<file path="src/rtl/ymat_row_arbiter_if.sv">
// Bundle of requester, SRAM and response signals for the Y-matrix row arbiter.
interface ymat_row_arbiter_if #(
  parameter int ELEM_W = 16
);
  logic                  r0_req;
  logic [15:0]           r0_idx;
  logic                  r0_gnt;
  logic                  r1_req;
  logic [15:0]           r1_idx;
  logic                  r1_gnt;
  logic                  inv;
  logic                  sram_rd_en;
  logic [10:0]           sram_addr;
  logic [16*ELEM_W-1:0]  sram_rdata;
  logic                  rsp_valid;
  logic                  rsp_id;
  logic [ELEM_W-1:0]     rsp_data;
  logic                  rsp_err;
  logic                  busy;

  modport master (
    output r0_req, r0_idx, r1_req, r1_idx, inv, sram_rdata,
    input  r0_gnt, r1_gnt, sram_rd_en, sram_addr, rsp_valid, rsp_id, rsp_data, rsp_err, busy
  );

  modport slave (
    input  r0_req, r0_idx, r1_req, r1_idx, inv, sram_rdata,
    output r0_gnt, r1_gnt, sram_rd_en, sram_addr, rsp_valid, rsp_id, rsp_data, rsp_err, busy
  );
endinterface

</file>
<file path="src/rtl/ymat_row_arbiter.sv">
// Round-robin arbiter sharing the Y-matrix SRAM read port between two requesters.
// Optional YMR_LINE_CACHE_EN enables the one-line buffer hit path.
module ymat_row_arbiter #(
  parameter int ELEM_W = 16,
  parameter int RD_LAT = 1
) (
  input  logic               clock,
  input  logic               reset,
  ymat_row_arbiter_if.slave  bus
);
  typedef enum logic [2:0] {
    IDLE = 3'd0,
    HIT  = 3'd1,
    ERR  = 3'd2,
    RD   = 3'd3,
    WAIT = 3'd4,
    FILL = 3'd5
  } state_t;

  localparam logic [1:0] LAT_M1 = 2'(RD_LAT - 1);

  function automatic logic [ELEM_W-1:0] sel_elem(input logic [16*ELEM_W-1:0] line,
                                                 input logic [3:0] k);
    logic [ELEM_W-1:0] e;
    e = '0;
    for (int i = 0; i < 16; i++) begin
      if (k == 4'(i)) e = line[i*ELEM_W +: ELEM_W];
    end
    return e;
  endfunction

  state_t                state_r, state_nxt;
  logic [15:0]           idx_r, idx_nxt;
  logic                  id_r, id_nxt;
  logic                  last_r, last_nxt;
  logic                  busy_r, busy_nxt;
  logic                  gnt0_r, gnt0_nxt;
  logic                  gnt1_r, gnt1_nxt;
  logic                  rd_en_r, rd_en_nxt;
  logic [10:0]           addr_r, addr_nxt;
  logic [1:0]            cnt_r, cnt_nxt;
  logic                  rsp_valid_r, rsp_valid_nxt;
  logic                  rsp_id_r, rsp_id_nxt;
  logic [ELEM_W-1:0]     rsp_data_r, rsp_data_nxt;
  logic                  rsp_err_r, rsp_err_nxt;
  logic [16*ELEM_W-1:0]  line_r, line_nxt;
  logic                  win_s;
  logic                  hit_s;
  logic [10:0]           line_s;
  logic [3:0]            k_s;

  assign line_s = idx_r[14:4];
  assign k_s    = idx_r[3:0];

`ifdef YMR_LINE_CACHE_EN
  logic                  valid_r, valid_nxt;
  logic [10:0]           tag_r, tag_nxt;
  logic                  inv_seen_r, inv_seen_nxt;
  assign hit_s = valid_r && (tag_r == line_s) && !bus.inv;
`else
  logic                  unused_inv;
  assign unused_inv = bus.inv;
  assign hit_s      = 1'b0;
`endif

  // Round-robin winner: on a tie the requester not served last wins.
  always_comb begin
    if (bus.r0_req && bus.r1_req) begin
      win_s = ~last_r;
    end else if (bus.r1_req) begin
      win_s = 1'b1;
    end else begin
      win_s = 1'b0;
    end
  end

  // Next-state and next-output logic.
  always_comb begin
    state_nxt     = state_r;
    idx_nxt       = idx_r;
    id_nxt        = id_r;
    last_nxt      = last_r;
    busy_nxt      = busy_r;
    gnt0_nxt      = 1'b0;
    gnt1_nxt      = 1'b0;
    rd_en_nxt     = 1'b0;
    addr_nxt      = addr_r;
    cnt_nxt       = cnt_r;
    rsp_valid_nxt = 1'b0;
    rsp_id_nxt    = rsp_id_r;
    rsp_data_nxt  = rsp_data_r;
    rsp_err_nxt   = rsp_err_r;
    line_nxt      = line_r;
`ifdef YMR_LINE_CACHE_EN
    valid_nxt     = valid_r & ~bus.inv;
    tag_nxt       = tag_r;
    inv_seen_nxt  = inv_seen_r | (bus.inv & ((state_r == RD) | (state_r == WAIT)));
`endif
    case (state_r)
      IDLE: begin
        if (busy_r) begin
`ifdef YMR_LINE_CACHE_EN
          inv_seen_nxt = 1'b0;
`endif
          if (idx_r[15]) begin
            state_nxt     = ERR;
            busy_nxt      = 1'b0;
            rsp_valid_nxt = 1'b1;
            rsp_id_nxt    = id_r;
            rsp_err_nxt   = 1'b1;
            rsp_data_nxt  = '0;
          end else if (hit_s) begin
            state_nxt     = HIT;
            busy_nxt      = 1'b0;
            rsp_valid_nxt = 1'b1;
            rsp_id_nxt    = id_r;
            rsp_err_nxt   = 1'b0;
            rsp_data_nxt  = sel_elem(line_r, k_s);
          end else begin
            state_nxt = RD;
            rd_en_nxt = 1'b1;
            addr_nxt  = line_s;
          end
        end else begin
          state_nxt = IDLE;
        end
      end
      RD: begin
        state_nxt = WAIT;
        cnt_nxt   = LAT_M1;
      end
      WAIT: begin
        if (cnt_r == 2'd0) begin
          state_nxt     = FILL;
          busy_nxt      = 1'b0;
          line_nxt      = bus.sram_rdata;
          rsp_valid_nxt = 1'b1;
          rsp_id_nxt    = id_r;
          rsp_err_nxt   = 1'b0;
          rsp_data_nxt  = sel_elem(bus.sram_rdata, k_s);
`ifdef YMR_LINE_CACHE_EN
          // An invalidate seen while the read was in flight leaves the line unusable.
          valid_nxt    = ~(inv_seen_r | bus.inv);
          tag_nxt      = line_s;
          inv_seen_nxt = 1'b0;
`endif
        end else begin
          cnt_nxt = cnt_r - 2'd1;
        end
      end
      HIT, ERR, FILL: state_nxt = IDLE;
      default:        state_nxt = IDLE;
    endcase
    if (!busy_r && (bus.r0_req || bus.r1_req)) begin
      gnt0_nxt  = ~win_s;
      gnt1_nxt  = win_s;
      last_nxt  = win_s;
      id_nxt    = win_s;
      busy_nxt  = 1'b1;
      idx_nxt   = win_s ? bus.r1_idx : bus.r0_idx;
      state_nxt = IDLE;
    end else begin
      last_nxt = last_r;
    end
  end

  // State and registered outputs.
  always_ff @(posedge clock or negedge reset) begin
    if (!reset) begin
      state_r     <= IDLE;
      idx_r       <= 16'd0;
      id_r        <= 1'b0;
      last_r      <= 1'b1;
      busy_r      <= 1'b0;
      gnt0_r      <= 1'b0;
      gnt1_r      <= 1'b0;
      rd_en_r     <= 1'b0;
      addr_r      <= 11'd0;
      cnt_r       <= 2'd0;
      rsp_valid_r <= 1'b0;
      rsp_id_r    <= 1'b0;
      rsp_data_r  <= '0;
      rsp_err_r   <= 1'b0;
      line_r      <= '0;
`ifdef YMR_LINE_CACHE_EN
      valid_r     <= 1'b0;
      tag_r       <= 11'd0;
      inv_seen_r  <= 1'b0;
`endif
    end else begin
      state_r     <= state_nxt;
      idx_r       <= idx_nxt;
      id_r        <= id_nxt;
      last_r      <= last_nxt;
      busy_r      <= busy_nxt;
      gnt0_r      <= gnt0_nxt;
      gnt1_r      <= gnt1_nxt;
      rd_en_r     <= rd_en_nxt;
      addr_r      <= addr_nxt;
      cnt_r       <= cnt_nxt;
      rsp_valid_r <= rsp_valid_nxt;
      rsp_id_r    <= rsp_id_nxt;
      rsp_data_r  <= rsp_data_nxt;
      rsp_err_r   <= rsp_err_nxt;
      line_r      <= line_nxt;
`ifdef YMR_LINE_CACHE_EN
      valid_r     <= valid_nxt;
      tag_r       <= tag_nxt;
      inv_seen_r  <= inv_seen_nxt;
`endif
    end
  end

  assign bus.r0_gnt     = gnt0_r;
  assign bus.r1_gnt     = gnt1_r;
  assign bus.sram_rd_en = rd_en_r;
  assign bus.sram_addr  = addr_r;
  assign bus.rsp_valid  = rsp_valid_r;
  assign bus.rsp_id     = rsp_id_r;
  assign bus.rsp_data   = rsp_data_r;
  assign bus.rsp_err    = rsp_err_r;
  assign bus.busy       = busy_r;
endmodule

</file>
<file path="src/flat_wrapper.sv">
// flat-port wrapper written by rule: the top's interface ports become plain ports
module ymat_row_arbiter_flat 
#(
  parameter int ELEM_W = 16,
  parameter int RD_LAT = 1
)
  (clock, reset, bus_r0_req, bus_r0_idx, bus_r1_req, bus_r1_idx, bus_inv, bus_sram_rdata, bus_r0_gnt, bus_r1_gnt, bus_sram_rd_en, bus_sram_addr, bus_rsp_valid, bus_rsp_id, bus_rsp_data, bus_rsp_err, bus_busy);
  ymat_row_arbiter_if #(.ELEM_W(ELEM_W)) bus_i ();
  input  logic clock;
  input  logic reset;
  input wire logic [$bits(bus_i.r0_req)-1:0] bus_r0_req;
  input wire logic [$bits(bus_i.r0_idx)-1:0] bus_r0_idx;
  input wire logic [$bits(bus_i.r1_req)-1:0] bus_r1_req;
  input wire logic [$bits(bus_i.r1_idx)-1:0] bus_r1_idx;
  input wire logic [$bits(bus_i.inv)-1:0] bus_inv;
  input wire logic [$bits(bus_i.sram_rdata)-1:0] bus_sram_rdata;
  output wire logic [$bits(bus_i.r0_gnt)-1:0] bus_r0_gnt;
  output wire logic [$bits(bus_i.r1_gnt)-1:0] bus_r1_gnt;
  output wire logic [$bits(bus_i.sram_rd_en)-1:0] bus_sram_rd_en;
  output wire logic [$bits(bus_i.sram_addr)-1:0] bus_sram_addr;
  output wire logic [$bits(bus_i.rsp_valid)-1:0] bus_rsp_valid;
  output wire logic [$bits(bus_i.rsp_id)-1:0] bus_rsp_id;
  output wire logic [$bits(bus_i.rsp_data)-1:0] bus_rsp_data;
  output wire logic [$bits(bus_i.rsp_err)-1:0] bus_rsp_err;
  output wire logic [$bits(bus_i.busy)-1:0] bus_busy;
  assign bus_i.r0_req = bus_r0_req;
  assign bus_i.r0_idx = bus_r0_idx;
  assign bus_i.r1_req = bus_r1_req;
  assign bus_i.r1_idx = bus_r1_idx;
  assign bus_i.inv = bus_inv;
  assign bus_i.sram_rdata = bus_sram_rdata;
  assign bus_r0_gnt = bus_i.r0_gnt;
  assign bus_r1_gnt = bus_i.r1_gnt;
  assign bus_sram_rd_en = bus_i.sram_rd_en;
  assign bus_sram_addr = bus_i.sram_addr;
  assign bus_rsp_valid = bus_i.rsp_valid;
  assign bus_rsp_id = bus_i.rsp_id;
  assign bus_rsp_data = bus_i.rsp_data;
  assign bus_rsp_err = bus_i.rsp_err;
  assign bus_busy = bus_i.busy;
  ymat_row_arbiter #(.ELEM_W(ELEM_W), .RD_LAT(RD_LAT)) u_core (.clock(clock), .reset(reset), .bus(bus_i));
endmodule
</file>
<file path="config.mk">
export PLATFORM = asap7
export DESIGN_NAME = ymat_row_arbiter_flat
export DESIGN_NICKNAME = d
export VERILOG_FILES = /design/src/rtl/ymat_row_arbiter_if.sv /design/src/rtl/ymat_row_arbiter.sv /design/src/flat_wrapper.sv
export SDC_FILE = /design/constraint.sdc
export NUM_CORES = 1
export LEC_CHECK = 0
export ABC_AREA = 1
export BUFFER_PORTS_ARGS = -buffer_cell BUFx2_ASAP7_75t_R
export CAP_MARGIN = 40
export CORE_MARGIN = 1.5
export CORE_UTILIZATION = 45
export CORNER = TC
export DETAILED_ROUTE_END_ITERATION = 10
export GPL_TIMING_DRIVEN = 0
export PLACE_DENSITY = 0.75
export RECOVER_POWER = 50
export SLEW_MARGIN = 5
export SYNTH_ARGS = -nofsm -noshare
export SYNTH_HDL_FRONTEND = slang
export SYNTH_SLANG_ARGS = --single-unit
</file>
<file path="constraint.sdc">
# times in ps, capacitances in fF
create_clock -name clock -period 327 [get_ports clock]
set_input_delay 81.75 -clock clock [delete_from_list [all_inputs] [get_ports clock]]
set_output_delay 81.75 -clock clock [all_outputs]
set_load 1 [all_outputs]
</file>
* Word level (Yosys, flattened, before mapping)
Cells that the tools add are included.
** Operators by class
- Add/subtract/negate cells :: 1
- Equality and inequality tests :: 22
- Muxes and demuxes :: 49
- Bitwise logic cells :: 3
- Reductions and logical operators :: 14
** Operators with widths (number)
- $mux 16 :: 20
- $eq 4x4->1 const B :: 8
- $pmux 16 s2 :: 1
- $mux 1 :: 18
- $eq 4x3->1 const B :: 4
- $pmux 3 s3 :: 1
- $eq 4x2->1 const B :: 2
- $pmux 1 s2 :: 4
- $mux 3 :: 2
- $ne 2x1->1 const B :: 3
- $eq 4x1->1 const B :: 1
- $logic_not 4->1 :: 1
- $mux 2 :: 2
- $pmux 2 s2 :: 1
- $reduce_and 2->1 :: 2
- $reduce_and 4->1 :: 1
- $reduce_bool 2->1 :: 2
- $eq 3x2->1 const B :: 1
- $eq 3x3->1 const B :: 1
- $logic_not 3->1 :: 1
- $ne 3x1->1 const B :: 1
- $not 1->1 :: 3
- $reduce_and 3->1 :: 1
- $reduce_bool 3->1 :: 1
- 6 further kinds :: 7
** Word-level totals
- Register bits after elaboration :: 57
- Output and inout port bits :: 34
- Logic and storage cells :: 103

* Longest topological paths before layout
Gate-level depths: netlist of run 1.
- Word-level depth :: 19
- Mapped depth :: 13

* Worst setup path before layout of run 1
Ideal clock, no wire load.
- Path kind :: reg-to-reg
- Start :: register u_core.idx_r[2]
- End :: register u_core.rsp_data_r[12], in the netlist u_core.bus.rsp_data[12]
- Library setup time :: 22.8 ps
- Data arrival time :: 282.5 ps
- Required time :: 304.2 ps
- Setup slack :: 21.7 ps
- Stages on the path, launching flop included :: 12
- Clock period less this slack :: 305.3 ps
- Cell sequence :: DFFASRHQNx1 -> BUFx3 -> NOR2x2 -> BUFx4f -> NAND3x1 -> NAND3x1 -> OAI21x1 -> NAND3x1 -> AOI21x1 -> NAND2x1 -> AOI21x1 -> OAI21x1
** Between the ends
- Longest elaborated chain between the ends :: 19
- Elaborated cells on any way between the ends :: 34
** RTL lines
- start, declared :: RTL line ymat_row_arbiter.sv:33 : logic [15:0] idx_r, idx_nxt;
- start signal, assigned :: RTL line ymat_row_arbiter.sv:192 : idx_r <= idx_nxt;
- $logic_not 4->1
- $mux 16 (15 in a row) :: RTL line ymat_row_arbiter.sv:27 : if (k == 4'(i)) e = line[i*ELEM_W +: ELEM_W];
- $mux 16 * :: RTL line ymat_row_arbiter.sv:27
- $mux 16 * :: RTL line ymat_row_arbiter.sv:133 : if (cnt_r == 2'd0) begin
- $pmux 16 s2 * :: RTL line ymat_row_arbiter.sv:99 : case (state_r)
- end signal, assigned :: RTL line ymat_row_arbiter.sv:203 : rsp_data_r <= rsp_data_nxt;
- end, declared :: RTL line ymat_row_arbiter.sv:44 : logic [ELEM_W-1:0] rsp_data_r, rsp_data_nxt;
Every way passes the cells marked *; elsewhere a longest branch is shown, timed or not. The select of a mux whose other input is x is not followed.
A chain may end at the register's enable or synchronous reset.

* Worst setup path after layout of run 1
- Start :: register u_core.idx_r[1]
- End :: register u_core.rsp_data_r[2], in the netlist u_core.bus.rsp_data[2]
The elaborated chain is that of the path after synthesis.

==> flow_summary.rst, run 1 <==
.. list-table::
   :header-rows: 1

   * - Metric
     - Value
   * - Syn Area/Cell
     - 0.119 sq um
   * - Arrival time at the worst endpoint
     - 360 ps
   * - Top cells by area in the synthesized netlist
     - DFFASRHQNx1_ASAP7_75t_R (23%), NAND3x1_ASAP7_75t_R (13%), OA21x2_ASAP7_75t_R (8.5%), NOR3x1_ASAP7_75t_R (7.6%), INVx1_ASAP7_75t_R (6.9%)
   * - Initial standard-cell utilization of the core
     - 0.462
   * - Post-synthesis instance area
     - 92.8 sq um
   * - Non-filler cells in the finished layout
     - 1,301
   * - Num CTS Buffers
     - 9
   * - Yosys top cell by area
     - DFFASRHQNx1_ASAP7_75t_R
   * - Synthesis-to-finish area growth
     - 36.1%
   * - Power density over the cells
     - 17,700 mW/mm^2
   * - Detailed-router iteration count before antenna repair
     - 4
   * - Port Buffers
     - 325
   * - Dominant combinational cell family by area after synthesis
     - simple AND/OR/NAND/NOR gates
   * - Adder-cell share of the synthesized area
     - 0
   * - Parity-gate share of the synthesized area counting xor and xnor cells
     - 0
   * - Run status
     - completed
   * - Relative max-transition margin
     - 0.609
   * - Req. time, crit path
     - 370 ps
   * - Total length of routed M3 wires
     - 1190 um
   * - Share of the core filled with cells
     - 0.628
   * - Area fraction in compound gates after synthesis
     - 0.253
   * - Number of design rule violations left after detail routing
     - 0
   * - Worst clock skew
     - 4.34 ps
   * - Total of flip-flops plus latches after synthesis
     - 57
   * - Wire length of the first global-routing pass
     - 4370 um
   * - Floorplan row count
     - 52
   * - Worst hold path class
     - in2async
   * - Top-level I/O count
     - 327
   * - Startpoint of the most critical setup path
     - u_core.idx_r[1]$_DFFE_PN0P_
   * - Final worst-path cycle share
     - 0.972
   * - VDD IR-drop max
     - 4480 uV
   * - Number of buffers on the longest clock path
     - 2
   * - Combined flip-flop and latch cell area
     - 21.6 sq um
   * - Startpoint type of the worst setup path
     - register
   * - Number of antenna cells inserted
     - 0
   * - # placed instances
     - 1,268
   * - Leakage
     - 100 nW
   * - Vias in the first global route
     - 8,150
   * - Transition time at the pin with the least slew margin
     - 125 ps
   * - All-Layer GR Usage
     - 0.115
   * - Final nets
     - 1,486
   * - Flip-flop cell with the highest count after synthesis
     - DFFASRHQNx1_ASAP7_75t_R
   * - Final number of setup-violating endpoints
     - 0
   * - Clk slew on worst S/H paths
     - 21 ps
   * - RSZ-0062 raised after global routing
     - true
   * - Number of antenna-violating nets in the routed design
     - 0
   * - Worst-Skew Late Latency
     - 61 ps
   * - Kind of critical path
     - reg2reg
   * - Depth of the worst register-to-register path
     - 13
   * - MaxCap Viol Count
     - 0
   * - Count of synthesis-stage warnings from yosys
     - 1
   * - Core Box Area
     - 201 sq um
   * - Critical R2R Launch
     - u_core.idx_r[1]$_DFFE_PN0P_
   * - Minimum period implied by the final worst setup slack
     - 318 ps
   * - CTS tree
     - built
   * - Overflow after GRT
     - 0
   * - Placer congestion estimate
     - 0.609
   * - Root Buffer
     - BUFx4_ASAP7_75t_R
   * - DP HPWL
     - 2560 um
   * - Maximum clock rate
     - 3150 MHz
   * - Fraction of synthesized cell area taken by the top area cell type
     - 0.233
   * - Mean number of vias per cell
     - 6.63
   * - Final Hold Vio Count
     - 0
   * - Routed length on M2
     - 995 um
   * - Fraction of synthesis flops using an asynchronous set or reset pin
     - 1.00
   * - Type of destination of the critical path
     - register
   * - Dominant cell by count in the synthesized netlist
     - INVx1_ASAP7_75t_R
   * - Die W
     - 17.4 um
   * - Number of vias in the routed layout
     - 8,628
   * - Simple-gate area share of the yosys netlist
     - 0.391
   * - Routed wirelength normalized by instance count
     - 2.28 um
   * - Ratio of cells with drive above 1 in the final layout
     - 0.434
   * - H-tree depth reported by CTS
     - 3
   * - Multi-input logic area
     - 60.0 sq um
   * - Die Footprint
     - 301 sq um
   * - Number of different library cells in the post-synthesis netlist
     - 27
   * - Final routed wirelength across all metal layers
     - 2970 um
   * - Fraction of the yosys area taken by sequential cells
     - 0.233
   * - M4 wire length
     - 398 um
   * - CTS Hold Bufs
     - 0
   * - TritonCTS sink count
     - 57
   * - Maximum fanout encountered on the critical timing path
     - 10
   * - Syn Inst Count
     - 783
   * - Maximum number of pins on one net before global-route repair
     - 58
   * - Max-slew violation count
     - 0
   * - Iteration-0 DRC count of the detailed router
     - 166
   * - Most numerous cell types in the synthesized netlist
     - INVx1_ASAP7_75t_R (147), OA21x2_ASAP7_75t_R (77), NAND3x1_ASAP7_75t_R (74), NAND2x1_ASAP7_75t_R (73), DFFASRHQNx1_ASAP7_75t_R (57)
   * - Fillers
     - 1,163
   * - Die height
     - 17.4 um
-- layout make-up --
cell class                      count  area share
Inverter                          150      0.0532
Timing Repair Buffer              343       0.200
Clock inverter                      3     0.00208
Tap cell                          104      0.0240
Multi-Input combinational cell    523       0.475
Buffer                             52      0.0430
Clock buffer                       12      0.0119
Sequential cell                    57       0.171
Tie cell                           57      0.0197
-- metal layers --
| layer | GRT usage | vias up | share of wire |
|---|---|---|---|
| M2 | 0.246 | 4280 | 0.33 |
| M6 | 0 | 0 | 0 |
| M5 | 0.0845 | 2 | 0.13 |
| M7 | 0 | - | 0 |
| M3 | 0.196 | 716 | 0.40 |
| M4 | 0.0485 | 269 | 0.13 |
| M1 | - | 3361 | - |
-- power by group --
part	switching, mW	internal (mW)
sequential	0.0421	0.327
clock	0.0794	0.0894
combinational	0.974	0.718
total	1.10	1.13
-- placed cells by master (no fill, tap or decap), drive strengths merged --
cell / n
NAND3: 74
BUF: 407
OAI21: 33
OA21: 77
INV: 153
AO22: 1
AND3: 4
AO21: 38
NOR2: 46
TIEHI: 57
DFFASRHQN: 57
OR3: 35
OA211: 3
AND4: 16
AO221: 21
AOI21: 42
NAND2: 79
NOR3: 44
AND2: 10
-- sequential cells by signal, indices dropped and copies added (netlist names), 2 cells and up --
name                  count
u_core.bus.rsp_data      16
u_core.idx_r             16
u_core.cnt_r              2
u_core.bus.sram_addr     11
u_core.state_r            3
-- timing repair --
item | 4_1_cts | 5_1_grt
pin swaps | 0 | 3
gates resized for setup | 4 | 27
setup buffers | 1 | 14
cloned | 0 | 1
endpoints found under the setup margin | 16 | 16
-- worst paths after layout --
check,end,slack [ps]
setup reg to reg,u_core.bus.rsp_data[2]$_DFFE_PN0P_,9
max in group asynchronous,u_core.bus.r0_gnt$_DFF_PN0_,136
min in group clock,u_core.idx_r[11]$_DFFE_PN0P_,41
hold reg to reg,u_core.bus.busy$_DFFE_PN0P_,64
setup / recovery,u_core.bus.rsp_data[2]$_DFFE_PN0P_,9
hold / removal,u_core.idx_r[8]$_DFFE_PN0P_,16
-- cells by family after synthesis --
family	Yosys count
AND/OR/NAND/NOR	308
AO/OA/AOI/OAI	215
buffers and inverters	202
flip-flops	57
other	1
-- critical path: stages (launching register included) --
cell,delay [ps]
DFFASRHQNx1_ASAP7_75t_R,62
BUFx6f_ASAP7_75t_R,28
INVx4_ASAP7_75t_R,16
NAND2x2_ASAP7_75t_R,22
BUFx6f_ASAP7_75t_R,31
NOR3x1_ASAP7_75t_R,14
NOR2x1_ASAP7_75t_R,15
NAND2x1_ASAP7_75t_R,18
OAI21x1_ASAP7_75t_R,16
NAND3x1_ASAP7_75t_R,17
AOI21x1_ASAP7_75t_R,13
NAND2x1_ASAP7_75t_R,15
AOI21x1_ASAP7_75t_R,12
OAI21x1_ASAP7_75t_R,13
-- metrics by stage --
stage	setup TNS, ps	hold slack [ps]	instance area, sq um	power [mW]	setup slack [ps]
finish	0	16.1	126	2.23	9.32
global route	-2.76	13.3	126	2.33	-2.76
CTS	0	39.1	124	2.18	0.0348
detailed placement	-131	63.6	122	2.01	-12.0
global placement	-70.0	62.2	122	2.00	-8.82
floorplan	0	55.1	95.3	1.70	21.7
Note: power is estimated with default switching activity, not from simulation.
==> inputs of run 2 (changes only) <==
CORE_UTILIZATION = 50   (was 45)
PLACE_DENSITY = 0.82   (was 0.75)
TNS_END_PERCENT = 50   (was unset)
==> run 2 against run 1 <==
  * Clock skew rose by 0.10 ps
  * Count of clock-buffer cells in the layout rose by 1
  * Flip-flop and latch count did not move
==> flow_summary.rst, run 2 (same netlist as run 1, synthesis figures left out) <==
.. list-table::
   :header-rows: 1

   * - Metric
     - Value
   * - Routed wirelength normalized by instance count
     - 2.39 um (was 2.28 um)
   * - Number of buffers on the longest clock path
     - 2 (unchanged)
   * - Top-level I/O count
     - 327 (unchanged)
   * - Top library cells by usage in the layout, fill and taps aside
     - BUFx2_ASAP7_75t_R (354), INVx1_ASAP7_75t_R (144), OA21x2_ASAP7_75t_R (77), NAND3x1_ASAP7_75t_R (74), NAND2x1_ASAP7_75t_R (73) (was BUFx2_ASAP7_75t_R (353), INVx1_ASAP7_75t_R (144), OA21x2_ASAP7_75t_R (77), NAND3x1_ASAP7_75t_R (74), NAND2x1_ASAP7_75t_R (73))
   * - Worst hold path class
     - in2async (unchanged)
   * - Die height
     - 16.6 um (was 17.4 um)
   * - Placer congestion estimate
     - 0.654 (was 0.609)
   * - Worst-Skew Late Latency
     - 62 ps (was 61 ps)
   * - Final Hold Vio Count
     - 0 (unchanged)
   * - All-Layer GR Usage
     - 0.129 (was 0.115)
   * - Final routed wirelength across all metal layers
     - 3110 um (was 2970 um)
   * - Overflow after GRT
     - 0 (unchanged)
   * - Number of vias in the routed layout
     - 8,890 (was 8,628)
   * - Run status
     - completed (unchanged)
   * - TritonCTS sink count
     - 57 (unchanged)
   * - MaxCap Viol Count
     - 0 (unchanged)
   * - Core Box Area
     - 184 sq um (was 201 sq um)
   * - Number of design rule violations left after detail routing
     - 0 (unchanged)
   * - Req. time, crit path
     - 370 ps (about the same)
   * - Power after layout
     - 2.26 mW (was 2.23 mW)
   * - Port Buffers
     - 325 (unchanged)
   * - H-tree depth reported by CTS
     - 3 (unchanged)
   * - Die W
     - 16.6 um (was 17.4 um)
   * - Initial standard-cell utilization of the core
     - 0.505 (was 0.462)
   * - Iteration-0 DRC count of the detailed router
     - 151 (was 166)
   * - Non-filler cells in the finished layout
     - 1,298 (was 1,301)
   * - VDD IR-drop max
     - 6630 uV (was 4480 uV)
   * - Number of antenna cells inserted
     - 0 (unchanged)
   * - Final nets
     - 1,486 (unchanged)
   * - Worst clock skew
     - 4.44 ps (was 4.34 ps)
   * - CTS tree
     - built (unchanged)
   * - RSZ-0062 raised after global routing
     - true (unchanged)
   * - CTS Hold Bufs
     - 0 (unchanged)
   * - Max-slew violation count
     - 0 (unchanged)
   * - Floorplan row count
     - 50 (was 52)
   * - Type of destination of the critical path
     - register (unchanged)
   * - Final number of setup-violating endpoints
     - 0 (unchanged)
   * - Fillers
     - 1,054 (was 1,163)
   * - Combined flip-flop and latch cell area
     - 21.6 sq um (unchanged)
   * - Power density over the cells
     - 17,900 mW/mm^2 (was 17,700 mW/mm^2)
   * - Multi-input logic area
     - 60.0 sq um (about the same)
   * - Clk slew on worst S/H paths
     - 22 ps (was 21 ps)
   * - Num CTS Buffers
     - 9 (unchanged)
   * - Mean number of vias per cell
     - 6.85 (was 6.63)
   * - Die Footprint
     - 276 sq um (was 301 sq um)
   * - Ratio of cells with drive above 1 in the final layout
     - 0.434 (about the same)
   * - Final worst-path cycle share
     - 0.985 (was 0.972)
   * - Relative max-transition margin
     - 0.603 (was 0.609)
   * - Minimum period implied by the final worst setup slack
     - 322 ps (was 318 ps)
   * - Transition time at the pin with the least slew margin
     - 127 ps (was 125 ps)
   * - Arrival time at the worst endpoint
     - 366 ps (was 360 ps)
   * - Maximum clock rate
     - 3110 MHz (was 3150 MHz)
   * - Wire length of the first global-routing pass
     - 4510 um (was 4370 um)
   * - Share of the core filled with cells
     - 0.686 (was 0.628)
   * - Vias in the first global route
     - 8,317 (was 8,150)
   * - Number of antenna-violating nets in the routed design
     - 0 (unchanged)
   * - Synthesis-to-finish area growth
     - 35.9% (was 36.1%)
   * - DP HPWL
     - 2560 um (about the same)
   * - Most common cell after layout, fill and taps aside
     - BUFx2_ASAP7_75t_R (unchanged)
   * - Detailed-router iteration count before antenna repair
     - 4 (unchanged)
   * - Maximum fanout encountered on the critical timing path
     - 10 (unchanged)
   * - Startpoint type of the worst setup path
     - register (unchanged)
   * - Root Buffer
     - BUFx4_ASAP7_75t_R (unchanged)
   * - Leakage
     - 99.8 nW (was 100 nW)
   * - Kind of critical path
     - reg2reg (unchanged)
   * - Maximum number of pins on one net before global-route repair
     - 58 (unchanged)
   * - # placed instances
     - 1,264 (was 1,268)
## run 2: per-stage QoR
| step | TNS [ps] | cell area [sq um] | worst slack (ps) | hold slack (ps) |
|---|---|---|---|---|
| floorplan | 0 | 95.3 | 21.7 | 55.1 |
| global placement | -88.1 | 122 | -17.6 | 62.0 |
| detailed placement | -105 | 122 | -16.6 | 61.9 |
| CTS | 0 | 124 | 0.0694 | 39.1 |
| global route | -32.3 | 126 | -5.23 | 7.36 |
| finish | 0 | 126 | 4.98 | 9.94 |
## run 2: repair_timing
item / 4_1_cts / 5_1_grt
gates cloned: 0 / 2
setup endpoints to repair: 16 / 16
pin swaps: 0 / 6
resized for setup: 10 / 20
setup buffers: 2 / 14
hold endpoints to repair: 0 / 0
## run 2: routing by layer
metal  global-route usage  wire length, um  share of wire  vias up
M7                      0                0              0        -
M6                      0                0              0        2
M5                 0.0885              367           0.12        2
M4                 0.0576              426           0.14      271
M3                  0.228             1330           0.43      736
M2                  0.266              986           0.32     4517
M1                      -                -              -     3362
## run 2: power breakdown
part / internal, mW / leakage [nW] / switching (mW)
Clock: 0.0898 / 2.23 / 0.0835
Combinational: 0.719 / 88.3 / 0.998
Sequential: 0.327 / 9.31 / 0.0427
Total: 1.14 / 99.8 / 1.12
## run 2: worst max-delay path, stage by stage, from the launching register on
cell and delay (ps):
DFFASRHQNx1_ASAP7_75t_R 66, BUFx3_ASAP7_75t_R 26, AND2x2_ASAP7_75t_R 48, BUFx12f_ASAP7_75t_R 33, NAND3x1_ASAP7_75t_R 16, NAND3x1_ASAP7_75t_R 23, OAI21x1_ASAP7_75t_R 15, NAND3x1_ASAP7_75t_R 16
AOI21x1_ASAP7_75t_R 13, NAND2x1_ASAP7_75t_R 16, AOI21x1_ASAP7_75t_R 12, OAI21x1_ASAP7_75t_R 12
## run 2: final timing paths
path / from / to / slack, ps / depth (start not counted)
setup / recovery: u_core.idx_r[2]$_DFFE_PN0P_ / u_core.bus.rsp_data[0]$_DFFE_PN0P_ / 5 / 11
hold / removal: reset / u_core.idx_r[1]$_DFFE_PN0P_ / 10 / 1
setup reg to reg: u_core.idx_r[2]$_DFFE_PN0P_ / u_core.bus.rsp_data[0]$_DFFE_PN0P_ / 5 / 11
hold reg to reg: u_core.bus.busy$_DFFE_PN0P_ / u_core.bus.busy$_DFFE_PN0P_ / 62 / 1
max in group asynchronous: reset / u_core.last_r$_DFFE_PN1P_ / 120 / 3
min in group clock: bus_r0_idx[13] / u_core.idx_r[13]$_DFFE_PN0P_ / 39 / 2
## run 2: layout make-up
class | count | area share
clock buffer | 13 | 0.0123
tap | 100 | 0.0231
inverter | 150 | 0.0534
clock inverter | 3 | 0.00208
timing repair buffer | 345 | 0.202
tie | 57 | 0.0198
multi-input combinational | 523 | 0.476
buffer | 50 | 0.0406
sequential | 57 | 0.171
==> inputs of run 3 (changes only) <==
RECOVER_POWER = unset   (was 50)
==> run 3 against run 2 <==
  * Final cell count is the same
  * Sequential share of layout area shrank 0.067 points
  * Count of clock-buffer cells in the layout is the same
  * Non-clock buffer count is the same
  * Largest cell class unchanged
  * Wire length is essentially flat
  * Register-to-register slack is essentially flat
==> flow_summary.rst, run 3 (same netlist as run 1, synthesis figures left out) <==
.. list-table::
   :header-rows: 1

   * - Metric
     - Value
   * - Run status
     - completed (unchanged)
   * - Placer congestion estimate
     - 0.654 (unchanged)
   * - Share of the core filled with cells
     - 0.689 (was 0.686)
   * - Port Buffers
     - 325 (unchanged)
   * - Max-slew violation count
     - 0 (unchanged)
   * - Number of antenna-violating nets in the routed design
     - 0 (unchanged)
   * - Arrival time at the worst endpoint
     - 378 ps (was 366 ps)
   * - Most common cell after layout, fill and taps aside
     - BUFx2_ASAP7_75t_R (unchanged)
   * - Final Hold Vio Count
     - 0 (unchanged)
   * - Maximum fanout encountered on the critical timing path
     - 10 (unchanged)
   * - Cell family with most CP delay
     - simple AND/OR/NAND/NOR gates (unchanged)
   * - Core Box Area
     - 184 sq um (unchanged)
   * - Mean number of vias per cell
     - 6.84 (was 6.85)
   * - DP HPWL
     - 2560 um (unchanged)
   * - CTS tree
     - built (unchanged)
   * - # placed instances
     - 1,264 (unchanged)
   * - Startpoint type of the worst setup path
     - register (unchanged)
   * - Detailed-router iteration count before antenna repair
     - 4 (unchanged)
   * - Fin Hold WS
     - 11.6 ps (was 9.94 ps)
   * - Worst path depth
     - 12 (was 11)
   * - Worst setup timing slack at the placement stage
     - -16.6 ps (unchanged)
   * - Number of antenna cells inserted
     - 0 (unchanged)
   * - Number of vias in the routed layout
     - 8,876 (was 8,890)
   * - Ratio of cells with drive above 1 in the final layout
     - 0.434 (unchanged)
   * - Chain of cells forming the critical path
     - BUFx3 > NAND2x2 > BUFx4f > NOR3x1 > NOR2x1 > NAND2x1 > OAI21x1 > NAND3x1 > AOI21x1 > NAND2x1 > AOI21x1 > OAI21x1 (was BUFx3 > AND2x2 > BUFx12f > NAND3x1 > NAND3x1 > OAI21x1 > NAND3x1 > AOI21x1 > NAND2x1 > AOI21x1 > OAI21x1)
   * - Instance area at placement
     - 122 sq um (unchanged)
   * - Critical R2R Launch
     - u_core.idx_r[2]$_DFFE_PN0P_ (unchanged)
   * - MaxCap Viol Count
     - 0 (unchanged)
   * - Die W
     - 16.6 um (unchanged)
   * - Startpoint of the most critical setup path
     - u_core.idx_r[2]$_DFFE_PN0P_ (unchanged)
   * - Worst clock skew
     - 4.37 ps (was 4.44 ps)
   * - Root Buffer
     - BUFx4_ASAP7_75t_R (unchanged)
   * - Vias in the first global route
     - 8,317 (unchanged)
   * - Final routed wirelength across all metal layers
     - 3110 um (about the same)
   * - All-Layer GR Usage
     - 0.129 (unchanged)
   * - Delay of the slowest critical-path stage
     - 68 ps (was 66 ps)
   * - Routed wirelength normalized by instance count
     - 2.40 um (was 2.39 um)
   * - Synthesis-to-finish area growth
     - 36.4% (was 35.9%)
   * - Kind of critical path
     - reg2reg (unchanged)
   * - Transition time at the pin with the least slew margin
     - 76.2 ps (was 127 ps)
   * - Setup slack of the worst register-to-register path
     - 4 ps (was 5 ps)
   * - Worst hold path class
     - in2async (unchanged)
   * - Wire length of the first global-routing pass
     - 4510 um (unchanged)
   * - Number of design rule violations left after detail routing
     - 0 (unchanged)
   * - Overflow after GRT
     - 0 (unchanged)
   * - Maximum number of pins on one net before global-route repair
     - 58 (unchanged)
   * - Power density over the cells
     - 17,900 mW/mm^2 (about the same)
   * - Maximum clock rate
     - 3100 MHz (was 3110 MHz)
   * - Worst-Skew Late Latency
     - 62 ps (about the same)
   * - H-tree depth reported by CTS
     - 3 (unchanged)
   * - Req. time, crit path
     - 383 ps (was 370 ps)
   * - VDD IR-drop max
     - 6650 uV (was 6630 uV)
   * - Top-level I/O count
     - 327 (unchanged)
   * - Final nets
     - 1,486 (unchanged)
   * - Initial standard-cell utilization of the core
     - 0.505 (unchanged)
   * - Floorplan row count
     - 50 (unchanged)
   * - Non-filler cells in the finished layout
     - 1,298 (unchanged)
   * - Type of destination of the critical path
     - register (unchanged)
   * - Final number of setup-violating endpoints
     - 0 (unchanged)
   * - Terminus of the critical flop-to-flop path
     - u_core.bus.rsp_data[12]$_DFFE_PN0P_ (was u_core.bus.rsp_data[0]$_DFFE_PN0P_)
   * - Post-route worst setup slack
     - 4.14 ps (was 4.98 ps)
   * - RSZ-0062 raised after global routing
     - true (unchanged)
   * - Final worst-path cycle share
     - 0.987 (was 0.985)
   * - Critical-path cell with the highest stage delay
     - DFFASRHQNx1_ASAP7_75t_R (unchanged)
   * - Die height
     - 16.6 um (unchanged)
   * - Last element of the critical path
     - u_core.bus.rsp_data[12]$_DFFE_PN0P_ (was u_core.bus.rsp_data[0]$_DFFE_PN0P_)
   * - CTS Hold Bufs
     - 0 (unchanged)
   * - Finished layout cell area
     - 127 sq um (was 126 sq um)
   * - Relative max-transition margin
     - 0.762 (was 0.603)
   * - Buffers & Inverters on Critical Path
     - 2 (unchanged)
   * - Minimum period implied by the final worst setup slack
     - 323 ps (was 322 ps)
   * - Iteration-0 DRC count of the detailed router
     - 159 (was 151)
   * - Power after layout
     - 2.26 mW (about the same)
   * - Clk slew on worst S/H paths
     - 22 ps (about the same)
   * - TNS Setup
     - 0 ps (unchanged)
   * - Number of buffers on the longest clock path
     - 2 (unchanged)
   * - Num CTS Buffers
     - 9 (unchanged)
   * - Leakage
     - 101 nW (was 99.8 nW)
   * - Die Footprint
     - 276 sq um (unchanged)
   * - Top library cells by usage in the layout, fill and taps aside
     - BUFx2_ASAP7_75t_R (352), INVx1_ASAP7_75t_R (144), OA21x2_ASAP7_75t_R (77), NAND3x1_ASAP7_75t_R (74), NAND2x1_ASAP7_75t_R (73) (was BUFx2_ASAP7_75t_R (354), INVx1_ASAP7_75t_R (144), OA21x2_ASAP7_75t_R (77), NAND3x1_ASAP7_75t_R (74), NAND2x1_ASAP7_75t_R (73))
   * - TritonCTS sink count
     - 57 (unchanged)
   * - Depth of the worst register-to-register path
     - 12 (was 11)
==> run 3: worst min-delay path by stage <==
stage / to / slack [ps] / depth (start not counted)
after floorplan: u_core.last_r$_DFFE_PN1P_ / 55 / 0
after global placement: u_core.bus.busy$_DFFE_PN0P_ / 62 / 1
after detailed placement: u_core.bus.busy$_DFFE_PN0P_ / 62 / 1
after CTS: u_core.idx_r[10]$_DFFE_PN0P_ / 39 / 2
after global routing: u_core.idx_r[1]$_DFFE_PN0P_ / 9 / 1
final: u_core.idx_r[1]$_DFFE_PN0P_ / 12 / 1
==> run 3: timing repair <==
item | 4_1_cts | 5_1_grt
cloned | 0 | 2
setup buffers | 2 | 14
endpoints found under the setup margin | 16 | 16
resized for setup | 10 | 20
pin swaps | 0 | 6
==> run 3: report_power, final <==
group	switching, mW	leakage [nW]	total [mW]	internal, mW
Combinational	1.00	89.2	1.72	0.721
Sequential	0.0427	9.31	0.369	0.327
Clock	0.0840	2.23	0.174	0.0898
Total	1.13	101	2.26	1.14
==> run 3: cell type report <==
class | count | area (sq um)
fillers | 1048 | 57.1
multi-input cells | 523 | 60.0
clock inverters | 3 | 0.262
clock buffers | 13 | 1.55
flip-flops and latches | 57 | 21.6
repair buffers | 345 | 25.9
inverters | 150 | 6.74
tie cells | 57 | 2.49
plain buffers | 50 | 5.12
well taps | 100 | 2.92
==> run 3: worst register-to-register path: stages, from the launching register on <==
cell,delay (ps)
DFFASRHQNx1_ASAP7_75t_R,68
BUFx3_ASAP7_75t_R,28
NAND2x2_ASAP7_75t_R,31
BUFx4f_ASAP7_75t_R,44
NOR3x1_ASAP7_75t_R,24
NOR2x1_ASAP7_75t_R,14
NAND2x1_ASAP7_75t_R,15
OAI21x1_ASAP7_75t_R,20
NAND3x1_ASAP7_75t_R,16
AOI21x1_ASAP7_75t_R,17
NAND2x1_ASAP7_75t_R,11
AOI21x1_ASAP7_75t_R,15
OAI21x1_ASAP7_75t_R,12
==> run 3: layer usage <==
metal / global-route usage / up-vias / share of wire / routed length [um]
M1: - / 3362 / - / -
M2: 0.266 / 4516 / 0.32 / 996
M3: 0.228 / 720 / 0.43 / 1330
M4: 0.0576 / 270 / 0.13 / 418
M5: 0.0885 / 4 / 0.12 / 367
M6: 0 / 4 / 0 / 0
M7: 0 / - / 0 / 0
